$ cat src/rtl/uart_arb_pkg.sv
// Shared types and default configuration for the UART TX frame arbiter.
// Latency: n/a (declarations only).
// Backpressure: n/a.
//
// Contents: FSM state enum, default parameter values, index-wrap helper.
package uart_arb_pkg;

  typedef enum logic [0:0] {
    IDLE = 1'b0,
    XFER = 1'b1
  } arb_state_t;

  localparam int DEF_DATA_WIDTH     = 8;
  localparam int DEF_NUM_REQ        = 3;
  localparam int DEF_TIMEOUT_CYCLES = 1024;

  // Index reached by stepping 'step' positions past 'base' in a ring of 'n'.
  function automatic int ring_step(input int base, input int step, input int n);
    int r;
    r = base + step;
    while (r >= n) r = r - n;
    return r;
  endfunction

endpackage

$ cat src/rtl/uart_tx_arbiter_if.sv
// Requester-side and TX-FIFO-side handshake bundle for the UART TX arbiter.
// Latency: n/a (wires only).
// Backpressure: req_ready / out_ready carry the valid-ready stall.
//
// Signals:
//   req_valid/req_data/req_last/req_ready : per-requester byte stream
//   out_data/out_valid/out_ready          : merged byte stream to the TX FIFO
// Modports: master = requester/FIFO environment, slave = arbiter.
interface uart_tx_arbiter_if
  import uart_arb_pkg::*;
#(
  parameter int DATA_WIDTH = DEF_DATA_WIDTH,
  parameter int NUM_REQ    = DEF_NUM_REQ
);

  logic [NUM_REQ-1:0]            req_valid;
  logic [NUM_REQ*DATA_WIDTH-1:0] req_data;
  logic [NUM_REQ-1:0]            req_last;
  logic [NUM_REQ-1:0]            req_ready;
  logic [DATA_WIDTH-1:0]         out_data;
  logic                          out_valid;
  logic                          out_ready;

  modport master (
    output req_valid, req_data, req_last, out_ready,
    input  req_ready, out_data, out_valid
  );

  modport slave (
    input  req_valid, req_data, req_last, out_ready,
    output req_ready, out_data, out_valid
  );

endinterface

$ cat src/rtl/uart_tx_arbiter_rr_pick.sv
// Round-robin picker: first requesting index strictly after last_grant.
// Latency: combinational.
// Backpressure: none (pure function of inputs).
//
// Ports:
//   req        : request vector
//   last_grant : index of the most recent owner
//   pick       : one-hot winner, zero when no request
//   any        : at least one request present
module rr_pick
  import uart_arb_pkg::*;
#(
  parameter int NUM_REQ = DEF_NUM_REQ
) (
  input  logic [NUM_REQ-1:0]         req,
  input  logic [$clog2(NUM_REQ)-1:0] last_grant,
  output logic [NUM_REQ-1:0]         pick,
  output logic                       any
);

  logic found;

  // Two passes: indices above last_grant first, then wrap around to the
  // bottom (which includes last_grant itself as the lowest priority).
  always_comb begin
    pick  = '0;
    found = 1'b0;
    for (int i = 0; i < NUM_REQ; i++) begin
      if (!found && req[i] && (i > int'(last_grant))) begin
        pick[i] = 1'b1;
        found   = 1'b1;
      end
    end
    for (int i = 0; i < NUM_REQ; i++) begin
      if (!found && req[i]) begin
        pick[i] = 1'b1;
        found   = 1'b1;
      end
    end
  end

  assign any = |req;

endmodule

$ cat src/rtl/uart_tx_arbiter.sv
// Frame-level round-robin arbiter merging requester byte streams into one UART TX FIFO.
// Latency: one arbitration cycle in IDLE, then bytes pass combinationally from owner to FIFO.
// Backpressure: out_ready goes straight back to the owner's req_ready; non-owners see 0.
//
// Ports:
//   clk, rst_n     : clock, asynchronous active-low reset
//   ena            : global enable, low freezes all state and blocks transfers
//   bus (slave)    : req_valid/req_data/req_last/req_ready, out_data/out_valid/out_ready
//   grant          : one-hot current frame owner, zero when idle
//   timeout_pulse  : one-cycle abort indication
// Build option: define UART_ARB_TIMEOUT_EN to add the idle-owner abort counter
// (TIMEOUT_CYCLES); otherwise the owner keeps the grant until its last byte.
module uart_tx_arbiter
  import uart_arb_pkg::*;
#(
  parameter int DATA_WIDTH     = DEF_DATA_WIDTH,
  parameter int NUM_REQ        = DEF_NUM_REQ,
  parameter int TIMEOUT_CYCLES = DEF_TIMEOUT_CYCLES
) (
  input  logic               clk,
  input  logic               rst_n,
  input  logic               ena,
  uart_tx_arbiter_if.slave   bus,
  output logic [NUM_REQ-1:0] grant,
  output logic               timeout_pulse
);

  localparam int IDX_W = $clog2(NUM_REQ);
  // Starting "last owner" at the top index makes requester 0 win first.
  localparam logic [IDX_W-1:0] LAST_RST = IDX_W'(NUM_REQ - 1);

  arb_state_t             state_q, state_d;
  logic [NUM_REQ-1:0]     grant_q, grant_d;
  logic [IDX_W-1:0]       owner_q, owner_d;
  logic [IDX_W-1:0]       last_q, last_d;

  logic [NUM_REQ-1:0]     pick;
  logic                   any_req;
  logic [DATA_WIDTH-1:0]  own_dat;
  logic                   own_vld;
  logic                   own_last;
  logic                   xfer_phase;
  logic                   xfer_fire;
  logic                   to_hit;
  logic [NUM_REQ-1:0]     rdy;

  rr_pick #(
    .NUM_REQ (NUM_REQ)
  ) u_rr_pick (
    .req        (bus.req_valid),
    .last_grant (last_q),
    .pick       (pick),
    .any        (any_req)
  );

  // Owner's byte lane, selected with constant part-selects.
  always_comb begin
    own_dat  = '0;
    own_vld  = 1'b0;
    own_last = 1'b0;
    for (int i = 0; i < NUM_REQ; i++) begin
      if (owner_q == IDX_W'(i)) begin
        own_dat  = bus.req_data[i*DATA_WIDTH +: DATA_WIDTH];
        own_vld  = bus.req_valid[i];
        own_last = bus.req_last[i];
      end
    end
  end

  assign xfer_phase = ena && (state_q == XFER);
  assign xfer_fire  = xfer_phase && own_vld && bus.out_ready;

  always_comb begin
    rdy = '0;
    for (int i = 0; i < NUM_REQ; i++) begin
      rdy[i] = xfer_phase && grant_q[i] && bus.out_ready;
    end
  end

  assign bus.req_ready = rdy;
  assign bus.out_valid = xfer_phase && own_vld;
  assign bus.out_data  = (state_q == XFER) ? own_dat : '0;
  assign grant         = grant_q;

`ifdef UART_ARB_TIMEOUT_EN
  localparam int CNT_W = $clog2(TIMEOUT_CYCLES + 1);

  logic [CNT_W-1:0] cnt_q, cnt_d;
  logic             pulse_q;

  // Only cycles where the owner has nothing to offer count; a FIFO stall
  // with data pending is the consumer's fault, not the owner's.
  always_comb begin
    cnt_d  = cnt_q;
    to_hit = 1'b0;
    if (xfer_phase) begin
      if (own_vld) begin
        if (bus.out_ready) cnt_d = '0;
      end else if (cnt_q == CNT_W'(TIMEOUT_CYCLES - 1)) begin
        to_hit = 1'b1;
        cnt_d  = '0;
      end else begin
        cnt_d = cnt_q + 1'b1;
      end
    end else if (ena && (state_q == IDLE)) begin
      cnt_d = '0;
    end
  end

  always_ff @(posedge clk or negedge rst_n) begin
    if (!rst_n) begin
      cnt_q   <= '0;
      pulse_q <= 1'b0;
    end else begin
      cnt_q   <= cnt_d;
      pulse_q <= to_hit;
    end
  end

  assign timeout_pulse = pulse_q;
`else
  logic unused_timeout_cfg;
  assign unused_timeout_cfg = |TIMEOUT_CYCLES;
  assign to_hit             = 1'b0;
  assign timeout_pulse      = 1'b0;
`endif

  // Next-state / grant logic. Everything holds while ena is low.
  always_comb begin
    state_d = state_q;
    grant_d = grant_q;
    owner_d = owner_q;
    last_d  = last_q;
    if (ena) begin
      case (state_q)
        IDLE: begin
          if (any_req) begin
            state_d = XFER;
            grant_d = pick;
            for (int i = 0; i < NUM_REQ; i++) begin
              if (pick[i]) owner_d = IDX_W'(i);
            end
          end
        end
        XFER: begin
          if ((xfer_fire && own_last) || to_hit) begin
            state_d = IDLE;
            grant_d = '0;
            last_d  = owner_q;
          end
        end
        default: begin
          state_d = IDLE;
          grant_d = '0;
        end
      endcase
    end
  end

  always_ff @(posedge clk or negedge rst_n) begin
    if (!rst_n) begin
      state_q <= IDLE;
      grant_q <= '0;
      owner_q <= '0;
      last_q  <= LAST_RST;
    end else begin
      state_q <= state_d;
      grant_q <= grant_d;
      owner_q <= owner_d;
      last_q  <= last_d;
    end
  end

endmodule

$ cat src/flat_wrapper.sv
// flat-port wrapper written by rule: the top's interface ports become plain ports
module uart_tx_arbiter_flat import uart_arb_pkg::*;
#(
  parameter int DATA_WIDTH     = DEF_DATA_WIDTH,
  parameter int NUM_REQ        = DEF_NUM_REQ,
  parameter int TIMEOUT_CYCLES = DEF_TIMEOUT_CYCLES
)
  (clk, rst_n, ena, grant, timeout_pulse, bus_req_valid, bus_req_data, bus_req_last, bus_out_ready, bus_req_ready, bus_out_data, bus_out_valid);
  uart_tx_arbiter_if #(.DATA_WIDTH(DATA_WIDTH), .NUM_REQ(NUM_REQ)) bus_i ();
  input  logic clk;
  input  logic rst_n;
  input  logic ena;
  output logic [NUM_REQ-1:0] grant;
  output logic timeout_pulse;
  input wire logic [$bits(bus_i.req_valid)-1:0] bus_req_valid;
  input wire logic [$bits(bus_i.req_data)-1:0] bus_req_data;
  input wire logic [$bits(bus_i.req_last)-1:0] bus_req_last;
  input wire logic [$bits(bus_i.out_ready)-1:0] bus_out_ready;
  output wire logic [$bits(bus_i.req_ready)-1:0] bus_req_ready;
  output wire logic [$bits(bus_i.out_data)-1:0] bus_out_data;
  output wire logic [$bits(bus_i.out_valid)-1:0] bus_out_valid;
  assign bus_i.req_valid = bus_req_valid;
  assign bus_i.req_data = bus_req_data;
  assign bus_i.req_last = bus_req_last;
  assign bus_i.out_ready = bus_out_ready;
  assign bus_req_ready = bus_i.req_ready;
  assign bus_out_data = bus_i.out_data;
  assign bus_out_valid = bus_i.out_valid;
  uart_tx_arbiter #(.DATA_WIDTH(DATA_WIDTH), .NUM_REQ(NUM_REQ), .TIMEOUT_CYCLES(TIMEOUT_CYCLES)) u_core (.clk(clk), .rst_n(rst_n), .ena(ena), .bus(bus_i), .grant(grant), .timeout_pulse(timeout_pulse));
endmodule
$ cat config.mk
export PLATFORM = ihp-sg13g2
export DESIGN_NAME = uart_tx_arbiter_flat
export DESIGN_NICKNAME = d
export VERILOG_FILES = /design/src/rtl/uart_arb_pkg.sv /design/src/rtl/uart_tx_arbiter_if.sv /design/src/rtl/uart_tx_arbiter_rr_pick.sv /design/src/rtl/uart_tx_arbiter.sv /design/src/flat_wrapper.sv
export SDC_FILE = /design/constraint.sdc
export NUM_CORES = 1
export LEC_CHECK = 0
export BUFFER_PORTS_ARGS = -buffer_cell sg13g2_buf_2
export CORE_AREA = 20 20 83 86
export CTS_CLUSTER_SIZE = 7
export DETAILED_ROUTE_END_ITERATION = 8
export DIE_AREA = 0 0 103 106
export SETUP_SLACK_MARGIN = 0.05
export SLEW_MARGIN = 20
export SYNTH_ARGS = -nofsm -noshare
export SYNTH_HDL_FRONTEND = slang
export SYNTH_SLANG_ARGS = --single-unit
$ cat constraint.sdc
create_clock -name clk -period 2.9 [get_ports clk]
set_clock_uncertainty 0.15 [all_clocks]
set_input_delay 0.145 -clock clk [delete_from_list [all_inputs] [get_ports clk]]
set_output_delay 0.145 -clock clk [all_outputs]
set_load 0.1 [all_outputs]
-- Yosys cells after proc, flatten, opt, wreduce, memory -nomap -nowiden
Cells that the tools add are included.
- flip-flop bits (word level): 8
- bits in latches: 0
- bits in writable memories: 0
- ROM bits: 0
- output and inout bits: 16
- word-level logic and storage cells: 64
- memories: 0
- $add $sub $neg: 0
- multipliers: 0
- divide/modulo/power cells: 0
- order comparisons: 2
- equal/unequal tests: 4
- shift-type cells: 0
- mux-type cells: 27
- bitwise gates (word level): 1
- reduce and logical (&&, ||, !) cells: 26
- operators with widths (cell ; number):
    8-bit 2-to-1 mux ; 4
    1-bit logical AND ; 16
    1-bit 2-to-1 mux ; 16
    2-bit 2-to-1 mux ; 3
    3-bit 2-to-1 mux ; 2
    3-bit case mux with 2 select lines ; 1
    3-bit AND reduction ; 2
    1-bit zero test ; 4
    4-bit AND reduction ; 1
    3-bit nonzero test ; 1
    3-bit OR reduction ; 1
    2-bit by 1-bit == test with 1-bit output (second input constant) ; 1
    2-bit == test (second input constant) ; 1
    1-bit by 2-bit > comparator with 1-bit output (first input constant) ; 1
    2-bit > comparator (first input constant) ; 1
    2-bit zero test ; 1
    2-bit by 1-bit != test with 1-bit output (second input constant) ; 1
    2-bit != test (second input constant) ; 1
    1-bit case mux with 2 select lines ; 1
    1-bit inverter ; 1

-- Depth between registers and ports, before layout
Gate-level depths: netlist (run 1).
- depth after elaboration: 18
- depth in mapped cells: 7

-- Cells and area by module
Synthesis (run 1) repeated with hierarchy kept, for this count alone.
- cell total of the unflattened synthesis: 86
- area, all modules: 1240.7 sq um
- by module, submodules not included (module ; times used ; cells each ; area an instance (sq um) ; seq. area each (sq um)):
    uart_tx_arbiter ; 1 ; 74 ; 1130.0 ; 391.9
    rr_pick ; 1 ; 12 ; 110.7 ; 0.0

-- Worst setup path before layout (run 1)
No wires, ideal clock.
- path type: flip-flop to output port
- from: reg u_core.owner_q[0]
- to: out bus_out_data[0]
- data arrival time: 1.292 ns
- data required time: 2.605 ns
- slack: 1.313 ns
- stages on the path, launching flop included: 6
- path buffers: 2
- cell sequence: dfrbpq_1 > buf_8 > buf_1 > nor2_2 > a22oi_1 > nor2b_1
- longest elaborated chain between the ends: 5
- RTL lines (element ; line ; RTL):
    from (decl) ; uart_tx_arbiter.sv:34 ; logic [IDX_W-1:0] owner_q, owner_d;
    from (signal assigned) ; uart_tx_arbiter.sv:169 ; owner_q <= owner_d;
    2-bit zero test ; uart_tx_arbiter.sv:62 ; if (owner_q == IDX_W'(i)) begin
    8-bit 2-to-1 mux (2 in series) ; uart_tx_arbiter.sv:62 ;
    8-bit 2-to-1 mux * ; uart_tx_arbiter.sv:62 ;
    8-bit 2-to-1 mux * ; uart_tx_arbiter.sv:82 ; assign bus.out_data = (state_q == XFER) ? own_dat : '0;
    to (decl) ; flat_wrapper.sv:20 ; output wire logic [$bits(bus_i.out_data)-1:0] bus_out_data;
Every way passes the cells marked *; elsewhere a longest branch is shown, timed or not.

-- Worst setup path after layout (run 1)
- from: reg u_core.owner_q[0]
- to: reg u_core.grant_q[0] (netlist: u_core.grant[0])
- longest elaborated chain between the ends: 9
- RTL lines (element ; line ; RTL):
    2-bit zero test ; uart_tx_arbiter.sv:62 ;
    1-bit 2-to-1 mux (3 in series) ; uart_tx_arbiter.sv:62 ;
    1-bit logical AND (2 in series) ; uart_tx_arbiter.sv:71 ; assign xfer_fire = xfer_phase && own_vld && bus.out_ready;
    1-bit logical AND * ; uart_tx_arbiter.sv:146 ; if ((xfer_fire && own_last) || to_hit) begin
    2-bit != test (no line) * ; -- ;
    3-bit AND reduction (no line) * ; -- ;
    to (signal assigned) ; uart_tx_arbiter.sv:168 ; grant_q <= grant_d;
    to (decl) ; uart_tx_arbiter.sv:33 ; logic [NUM_REQ-1:0] grant_q, grant_d;
Marks and branches as above.
A chain may end at the register's enable or synchronous reset.

==> results of run 1 <==
==> state kept, by name (all words and copies together), names as in the netlist <==
register        count
u_core.last_q       2
u_core.owner_q      2
u_core.grant        3
u_core.state_q      1
==> layer usage <==
metal   part of all wire  wire length (um)
Metal3              0.58              2070
Metal5           0.00085                 3
Metal4             0.016                55
Metal2              0.40              1420
==> cells in the mapped netlist <==
cell | number | area [um2]
nor2_1 | 1 | 7.26
nor3_1 | 1 | 9.07
nand3_1 | 2 | 18.1
and3_1 | 2 | 25.4
tielo | 1 | 7.26
a21o_1 | 5 | 63.5
nand2_1 | 5 | 36.3
and2_1 | 3 | 27.2
nand2b_1 | 5 | 45.4
buf_4 | 1 | 14.5
nor2_2 | 1 | 10.9
o21ai_1 | 5 | 45.4
dfrbpq_1 | 8 | 392
a21oi_1 | 3 | 27.2
inv_1 | 3 | 16.3
nand4_1 | 1 | 10.9
a22oi_1 | 8 | 86.8
buf_1 | 3 | 21.8
buf_8 | 1 | 23.6
and2_2 | 1 | 10.9
mux2_1 | 11 | 200
nor2b_1 | 11 | 99.8
==> worst max path at each step <==
stage,startpoint,end,slack [ns],cells past startpoint
5_1_grt,u_core.owner_q[0]$_DFFE_PN0P_,u_core.grant[0]$_DFFE_PN0P_,1.17,6
2_1_floorplan,u_core.owner_q[0]$_DFFE_PN0P_,bus_out_data[0],1.31,5
3_5_place_dp,u_core.owner_q[0]$_DFFE_PN0P_,u_core.grant[1]$_DFFE_PN0P_,1.32,6
6_report,u_core.owner_q[0]$_DFFE_PN0P_,u_core.grant[0]$_DFFE_PN0P_,1.32,6
3_3_place_gp,u_core.owner_q[0]$_DFFE_PN0P_,u_core.grant[1]$_DFFE_PN0P_,1.40,6
4_1_cts,u_core.owner_q[0]$_DFFE_PN0P_,u_core.grant[0]$_DFFE_PN0P_,1.29,6
==> final cells by class <==
| class | count | area (um2) | area share |
|---|---|---|---|
| repair buffers | 52 | 464 | 0.285 |
| flip-flops and latches | 8 | 392 | 0.240 |
| inverters | 3 | 16.3 | 0.0100 |
| tie cells | 1 | 7.26 | 0.00445 |
| multi-input cells | 65 | 724 | 0.444 |
| clock buffers | 3 | 27.2 | 0.0167 |
==> through the flow <==
step	setup WS [ns]	util	cell area, um2	hold slack, ns	std cells
2_1_floorplan	1.31	-	1200	0.0920	82
3_5_place_dp	1.32	0.425	1600	0.149	129
5_1_grt	1.17	0.432	1630	0.105	132
3_3_place_gp	1.40	0.425	1600	0.154	129
6_report	1.32	0.432	1630	0.0950	132
4_1_cts	1.29	0.432	1630	0.103	132
==> cells by family (layout without fill, tap and decap cells) <==
family                 count (synthesis)  in the layout
AO/OA/AOI/OAI                         21             21
buffers and inverters                  8             58
flip-flops                             8              8
multiplexers                          11             11
other                                  1              1
AND/OR/NAND/NOR                       33             33
==> report_power, final <==
group          internal [W]  switching, W  total (W)
combinational      0.000192      0.000492   0.000684
sequential         0.000220     0.0000328   0.000253
clock             0.0000204     0.0000230  0.0000436
==> worst max-delay path, stage by stage (launching register included) <==
cell and delay [ns]:
dfrbpq_1 0.23, buf_1 0.22, mux2_1 0.15, mux2_1 0.11
nand4_1 0.29, and2_2 0.19, o21ai_1 0.10
==> results.yml, run 1 <==
yosys:
  synth_area_um2: 1200
  yosys_warnings: 1
  synth_comb_area_leader: "simple AND/OR/NAND/NOR gates"
  syn_inst: 82
  synth_nets: 116
  syn_area_per_cell_um2: 14.6
  yosys_register_bits: 8
  synth_cell_type_count: 22
  synthMuxAreaShare: 0.166
  synth-simple-area-share: 0.251
  synth_compound_area_frac: 0.186
  yosysSeqAreaShare: 0.327
  synth_xor_area_frac: 0
die:
  taps: 0
  start_util: 0.318
  core_area_um2: 3770
  die_area_um2: 10900
  fp.dieH_um: 106
  rows: 16
  die_w_um: 103
  ios: 50
setup_path:
  rrSetupSlack_ns: 1.32
  r2r-end: "u_core.grant[0]$_DFFE_PN0P_"
  cp.arrival_ns: 1.44
  r2r-start: "u_core.owner_q[0]$_DFFE_PN0P_"
  reg2reg_depth: 6
  cp-end-kind: "register"
  critPathRequiredTime_ns: 2.77
  cp-start-kind: "register"
  crit_fanout: 8
  critPathKind: "register to register"
run:
  cap_violations: 0
hold_path:
  hold_class: "primary input to asynchronous set/reset pin"
timing:
  slew_headroom: 0.868
  finalCriticalPeriod_ns: 1.58
  drv_fanout: 0
  fin_tns_setup_ns: 0
  finalCritPeriodShare: 0.544
  rsz0062_at_grt: "false"
  hold_viol: 0
  max_freq_mhz: 634
  setup_viol: 0
  final_max_slew_viol_count: 0
  worst_pin_slew_ns: 0.332
grt:
  grt_use_metal3: 0.0899
  grt_max_degree: 9
  grt_util_all_layers: 0.0465
  busiest_layer: "Metal2"
  grt_pass1_wl_um: 5480
  antenna_found_initial: 0
  overflow: 0
  grtUsagemetal2: 0.0966
  grtUsagemetal4: 0
  grt_pass1_vias: 793
detailed_routing:
  vias: 763
  wl_um: 3540
  dr.pass1.iters: 4
  wire_per_inst_um: 26.8
  drcViolationCount: 0
  avgViaCountPerCell: 5.78
  antenna_left: 0
  drt-initial-drc-count: 41
power_and_ir_drop:
  peakVddDrop_mv: 2.58
  power.density_nw_per_um2: 601
  p_leak_nw: 144
  power_w: 0.000981
cts:
  cts_tree: "done"
  cts-resized-gates: 0
  insertion_delay_ns: 0.15
  cts_buffers: 3
  clock_sinks: 8
  post-cts-setup-buffer-count: 0
  cts.clk_slew.worst_paths_ns: 0.05
  cts.path.max_buffers: 2
  clock-root-buffer: "buf_2"
  ctsHtreeMaxLevel: 1
  hold_buffers: 0
placement:
  gp_congestion: 0.623
  dp_hpwl_um: 3070
  port_buffers: 48
run_status:
  status: "finished clean"
finish:
  final_cell_mix: "buf_2, mux2_1, nor2b_1, a22oi_1, dfrbpq_1"
  n_antenna_cell: 0
  final_common_cell: "buf_2"
  drive_gt1_frac: 0.402
  final_nets: 168
  fillers: 240
  syn2layout_area_growth_pct: 36.0
(Power assumes the default switching activity.)
==> inputs of run 2 (changes only) <==
- clock period: 2.9 -> 1.6 ns (I/O delays scaled with it)
==> results.yml, run 2 (synthesized netlist as in run 1, its figures left out) <==
finish:
  n_antenna_cell: 0
  final_common_cell: "buf_2"
  finish.utilization: 0.434
  multiInputGateArea_um2: 724
  final_cell_mix: "buf_2, mux2_1, nor2b_1, a22oi_1, dfrbpq_1"
  largest_register_ffs: 3
  drive_gt1_frac: 0.398
  seqCellArea_um2: 392
  syn2layout_area_growth_pct: 36.6
  final_nets: 169
  fillers: 254
  final_area_um2: 1640
setup_path:
  cp-start-kind: "register"
  cp-end-kind: "primary output"
  critPathRequiredTime_ns: 1.37
  path_buf_inv: 2
  cp_top_family: "buffers and inverters"
  crit_path_top_delay_cell: "buf_2"
  reg2reg_depth: 6
  r2r-end: "u_core.grant[1]$_DFFE_PN0P_"
  crit_chain: "buf_1, nor2_2, a22oi_1, nor2b_1, buf_2"
  crit_path_max_incr_delay_ns: 0.23
  r2r-start: "u_core.owner_q[0]$_DFFE_PN0P_"
  critPathKind: "register to primary output"
  crit_path_start: "u_core.owner_q[0]$_DFFE_PN0P_"
  crit_fanout: 8
  rrSetupSlack_ns: 0.29
  cp.arrival_ns: 1.15
  path_depth: 5
  crit_end: "bus_out_data[5]"
timing:
  fin_tns_setup_ns: 0
  worst_slack_ns: 0.221
  setup_viol: 0
  worst_pin_slew_ns: 0.233
  finalCritPeriodShare: 0.862
  final_max_slew_viol_count: 0
  hold_viol: 0
  max_freq_mhz: 725
  whs_ns: 0.0238
  finalCriticalPeriod_ns: 1.38
  rsz0062_at_grt: "false"
  slew_headroom: 0.907
  drv_fanout: 0
grt:
  antenna_found_initial: 0
  grt_use_metal3: 0.0859
  overflow: 0
  grt_max_degree: 9
  busiest_layer: "Metal2"
  grtUsagemetal4: 0
  grtUsagemetal2: 0.0979
  grt_util_all_layers: 0.0457
  grt_pass1_vias: 766
  grt_pass1_wl_um: 5240
die:
  die_area_um2: 10900
  fp.dieH_um: 106
  rows: 16
  ios: 50
  core_area_um2: 3770
  die_w_um: 103
  taps: 0
  start_util: 0.318
cts:
  cts-resized-gates: 0
  cts.clk_slew.worst_paths_ns: 0.05
  clock-root-buffer: "buf_2"
  cts_tree: "done"
  clock_sinks: 8
  hold_buffers: 0
  cts.path.max_buffers: 2
  insertion_delay_ns: 0.16
  post-cts-setup-buffer-count: 0
  ctsHtreeMaxLevel: 1
  cts_buffers: 3
placement:
  pre_cts_slack_ns: 0.340
  port_buffers: 48
  placedInstanceArea_um2: 1610
  dp_hpwl_um: 3150
  gp_congestion: 0.615
run:
  cap_violations: 0
detailed_routing:
  wire_per_inst_um: 27.0
  drt-initial-drc-count: 19
  avgViaCountPerCell: 5.74
  dr.pass1.iters: 4
  antenna_left: 0
  wl_um: 3590
  vias: 763
  drcViolationCount: 0
hold_path:
  hold_class: "primary input to asynchronous set/reset pin"
power_and_ir_drop:
  power.density_nw_per_um2: 1090
  peakVddDrop_mv: 8.36
  p_leak_nw: 140
run_status:
  status: "finished clean"
-- run 2: cell types whose count changed in the layout (fill, tap and decap cells not counted) --
cell   before  now
buf_1       4    5
-- run 2: worst reg2reg max path: cells and delay by family, from the launching register on --
family / cells / stage delay [ns]
flops: 1 / 0.22
compound gates: 1 / 0.12
simple gates: 4 / 0.53
buf+inv: 1 / 0.18
-- run 2: layer usage --
metal	part of all wire	wire, um
Metal5	0	0
Metal4	0.0045	16
Metal2	0.41	1480
Metal3	0.58	2090
-- run 2: metrics by stage --
step | cells | total power [W]
5_1_grt | 133 | 0.00187
2_1_floorplan | 82 | 0.00147
4_1_cts | 133 | 0.00179
3_3_place_gp | 130 | 0.00170
6_report | 133 | 0.00179
3_5_place_dp | 130 | 0.00171
-- run 2: cell type report --
| class | count | area share |
|---|---|---|
| timing repair buffer | 53 | 0.288 |
| inverter | 3 | 0.00997 |
| tie | 1 | 0.00443 |
| clock buffer | 3 | 0.0166 |
| sequential | 8 | 0.239 |
| multi-input combinational | 65 | 0.442 |
-- run 2: how the worst min path moves through the flow --
stage | to
finish | u_core.grant[2]$_DFFE_PN0P_
global route | u_core.grant[1]$_DFFE_PN0P_
CTS | u_core.grant[1]$_DFFE_PN0P_
detailed placement | u_core.grant[0]$_DFFE_PN0P_
global placement | u_core.grant[0]$_DFFE_PN0P_
floorplan | u_core.grant[0]$_DFFE_PN0P_
-- run 2: power by group --
group,total (W),internal [W],switching (W)
registers,0.000461,0.000400,0.0000617
logic,0.00125,0.000349,0.000901
clock network,0.0000803,0.0000370,0.0000432
==> inputs of run 3 (changes only) <==
- BUFFER_PORTS_ARGS: -buffer_cell sg13g2_buf_2 -> not set
- CAP_MARGIN: not set -> 40
- DONT_BUFFER_PORTS: not set -> 1
- SKIP_LAST_GASP: not set -> 1
==> results.yml, run 3 (synthesized netlist as in run 1, its figures left out) <==
setup_path:
  rrSetupSlack_ns: 0.23
  crit_chain: "buf_1, buf_2, nor2_2, a22oi_1, nor2b_1, buf_2"
  cp-end-kind: "primary output"
  crit_path_top_delay_cell: "dfrbpq_1"
  cp_common_cell: "buf_2"
  r2r-end: "u_core.grant[1]$_DFFE_PN0P_"
  crit_path_start: "u_core.owner_q[0]$_DFFE_PN0P_"
  cp-start-kind: "register"
  path_buf_inv: 3
  critPathRequiredTime_ns: 1.37
  crit_end: "bus_out_data[5]"
  reg2reg_depth: 6
  r2r-start: "u_core.owner_q[0]$_DFFE_PN0P_"
  crit_fanout: 8
  crit_path_max_incr_delay_ns: 0.23
  cp_top_family: "buffers and inverters"
  cp.arrival_ns: 1.26
  path_depth: 6
  critPathKind: "register to primary output"
finish:
  largest_register_ffs: 3
  fillers: 249
  final_common_cell: "buf_2"
  final_area_um2: 1400
  final_cells: 103
  n_antenna_cell: 0
  final_nets: 139
  syn2layout_area_growth_pct: 16.8
  final_cell_mix: "buf_2, mux2_1, nor2b_1"
  seqCellArea_um2: 392
  drive_gt1_frac: 0.175
  finish.utilization: 0.371
  multiInputGateArea_um2: 724
timing:
  setup_viol: 0
  worst_pin_slew_ns: 0.425
  finalCriticalPeriod_ns: 1.49
  drv_fanout: 0
  finalCritPeriodShare: 0.933
  rsz0062_at_grt: "false"
  final_max_slew_viol_count: 0
  hold_viol: 0
  max_freq_mhz: 670
  fin_tns_setup_ns: 0
  slew_headroom: 0.830
placement:
  placedInstanceArea_um2: 1310
  dp_hpwl_um: 2820
  dp.cells: 98
  gp_congestion: 0.661
  port_buffers: 0
detailed_routing:
  antenna_left: 0
  wl_um: 3320
  dr.pass1.iters: 4
  avgViaCountPerCell: 6.38
  drt-initial-drc-count: 38
  drcViolationCount: 0
  vias: 657
  wire_per_inst_um: 32.2
die:
  start_util: 0.318
  die_w_um: 103
  ios: 50
  fp.dieH_um: 106
  die_area_um2: 10900
  rows: 16
  core_area_um2: 3770
  taps: 0
cts:
  ctsHtreeMaxLevel: 1
  insertion_delay_ns: 0.16
  clock-root-buffer: "buf_2"
  cts_tree: "done"
  post-cts-setup-buffer-count: 0
  clock_sinks: 8
  cts.path.max_buffers: 2
  cts_buffers: 3
  cts.clk_slew.worst_paths_ns: 0.04
grt:
  antenna_found_initial: 0
  grt_util_all_layers: 0.0434
  grt_pass1_vias: 709
  overflow: 0
  grt_max_degree: 9
  grt_pass1_wl_um: 5000
run_status:
  status: "finished clean"
run:
  cap_violations: 0
power_and_ir_drop:
  peakVddDrop_mv: 3.63
  p_leak_nw: 155
  power.density_nw_per_um2: 1280
hold_path:
  hold_class: "primary input to register"
==> run 3: cell count changes in the layout (fill, tap and decap cells not counted), sizes merged <==
cell         delta
buf            -32
dlygate4sd3     +2
==> run 3: worst register-to-register path, stage delays in order (launching register included) <==
cell      delay (ns)
dfrbpq_1        0.25
buf_1           0.17
nand2_1         0.08
nand3_1         0.05
nand4_1         0.27
and2_2          0.18
a21o_1          0.12
==> run 3: repair_timing <==
item                                    CTS  global route
endpoints found under the setup margin    0             8
hold buffers                              2             0
gates resized for setup                   0             5
endpoints found under the hold margin     9             0
==> run 3: power by group <==
group | switching (W) | internal (W)
clock | 0.0000409 | 0.0000370
sequential | 0.0000561 | 0.000400
combinational | 0.000894 | 0.000366
==> run 3: metal layers <==
metal | global-route usage | vias to the layer above | wire (um)
Metal5 | 0 | - | 0
Metal2 | 0.0915 | 322 | 1350
Metal1 | - | 333 | -
Metal3 | 0.0829 | 2 | 1970
Metal4 | 0 | 0 | 3
==> run 3: how the worst min path moves through the flow <==
stage                                               end  slack [ns]             start  depth (start not counted)
after detailed placement  u_core.owner_q[1]$_DFFE_PN0P_        0.03             rst_n                          0
after global placement      u_core.grant[1]$_DFFE_PN0P_        0.03             rst_n                          0
after floorplan             u_core.grant[0]$_DFFE_PN0P_        0.03             rst_n                          0
after global routing        u_core.grant[2]$_DFFE_PN0P_        0.01  bus_req_valid[2]                          3
final                       u_core.grant[2]$_DFFE_PN0P_       0.005  bus_req_valid[2]                          3
after CTS                   u_core.grant[2]$_DFFE_PN0P_       0.003  bus_req_valid[2]                          3
==> run 3: final cells by class <==
class                           count  area share
Multi-Input combinational cell     65       0.517
Inverter                            3      0.0117
Sequential cell                     8       0.280
Tie cell                            1     0.00518
Timing Repair Buffer               23       0.167
Clock buffer                        3      0.0194
==> run 3: stage by stage <==
| stage | hold WS, ns | setup slack, ns | power, W |
|---|---|---|---|
| after floorplan | 0.0270 | 0.0783 | 0.00147 |
| after global placement | 0.0313 | 0.294 | 0.00165 |
| after detailed placement | 0.0320 | 0.229 | 0.00167 |
| after CTS | 0.00308 | 0.0509 | 0.00175 |
| after global routing | 0.0144 | 0.0453 | 0.00188 |
| final | 0.00468 | 0.108 | 0.00179 |
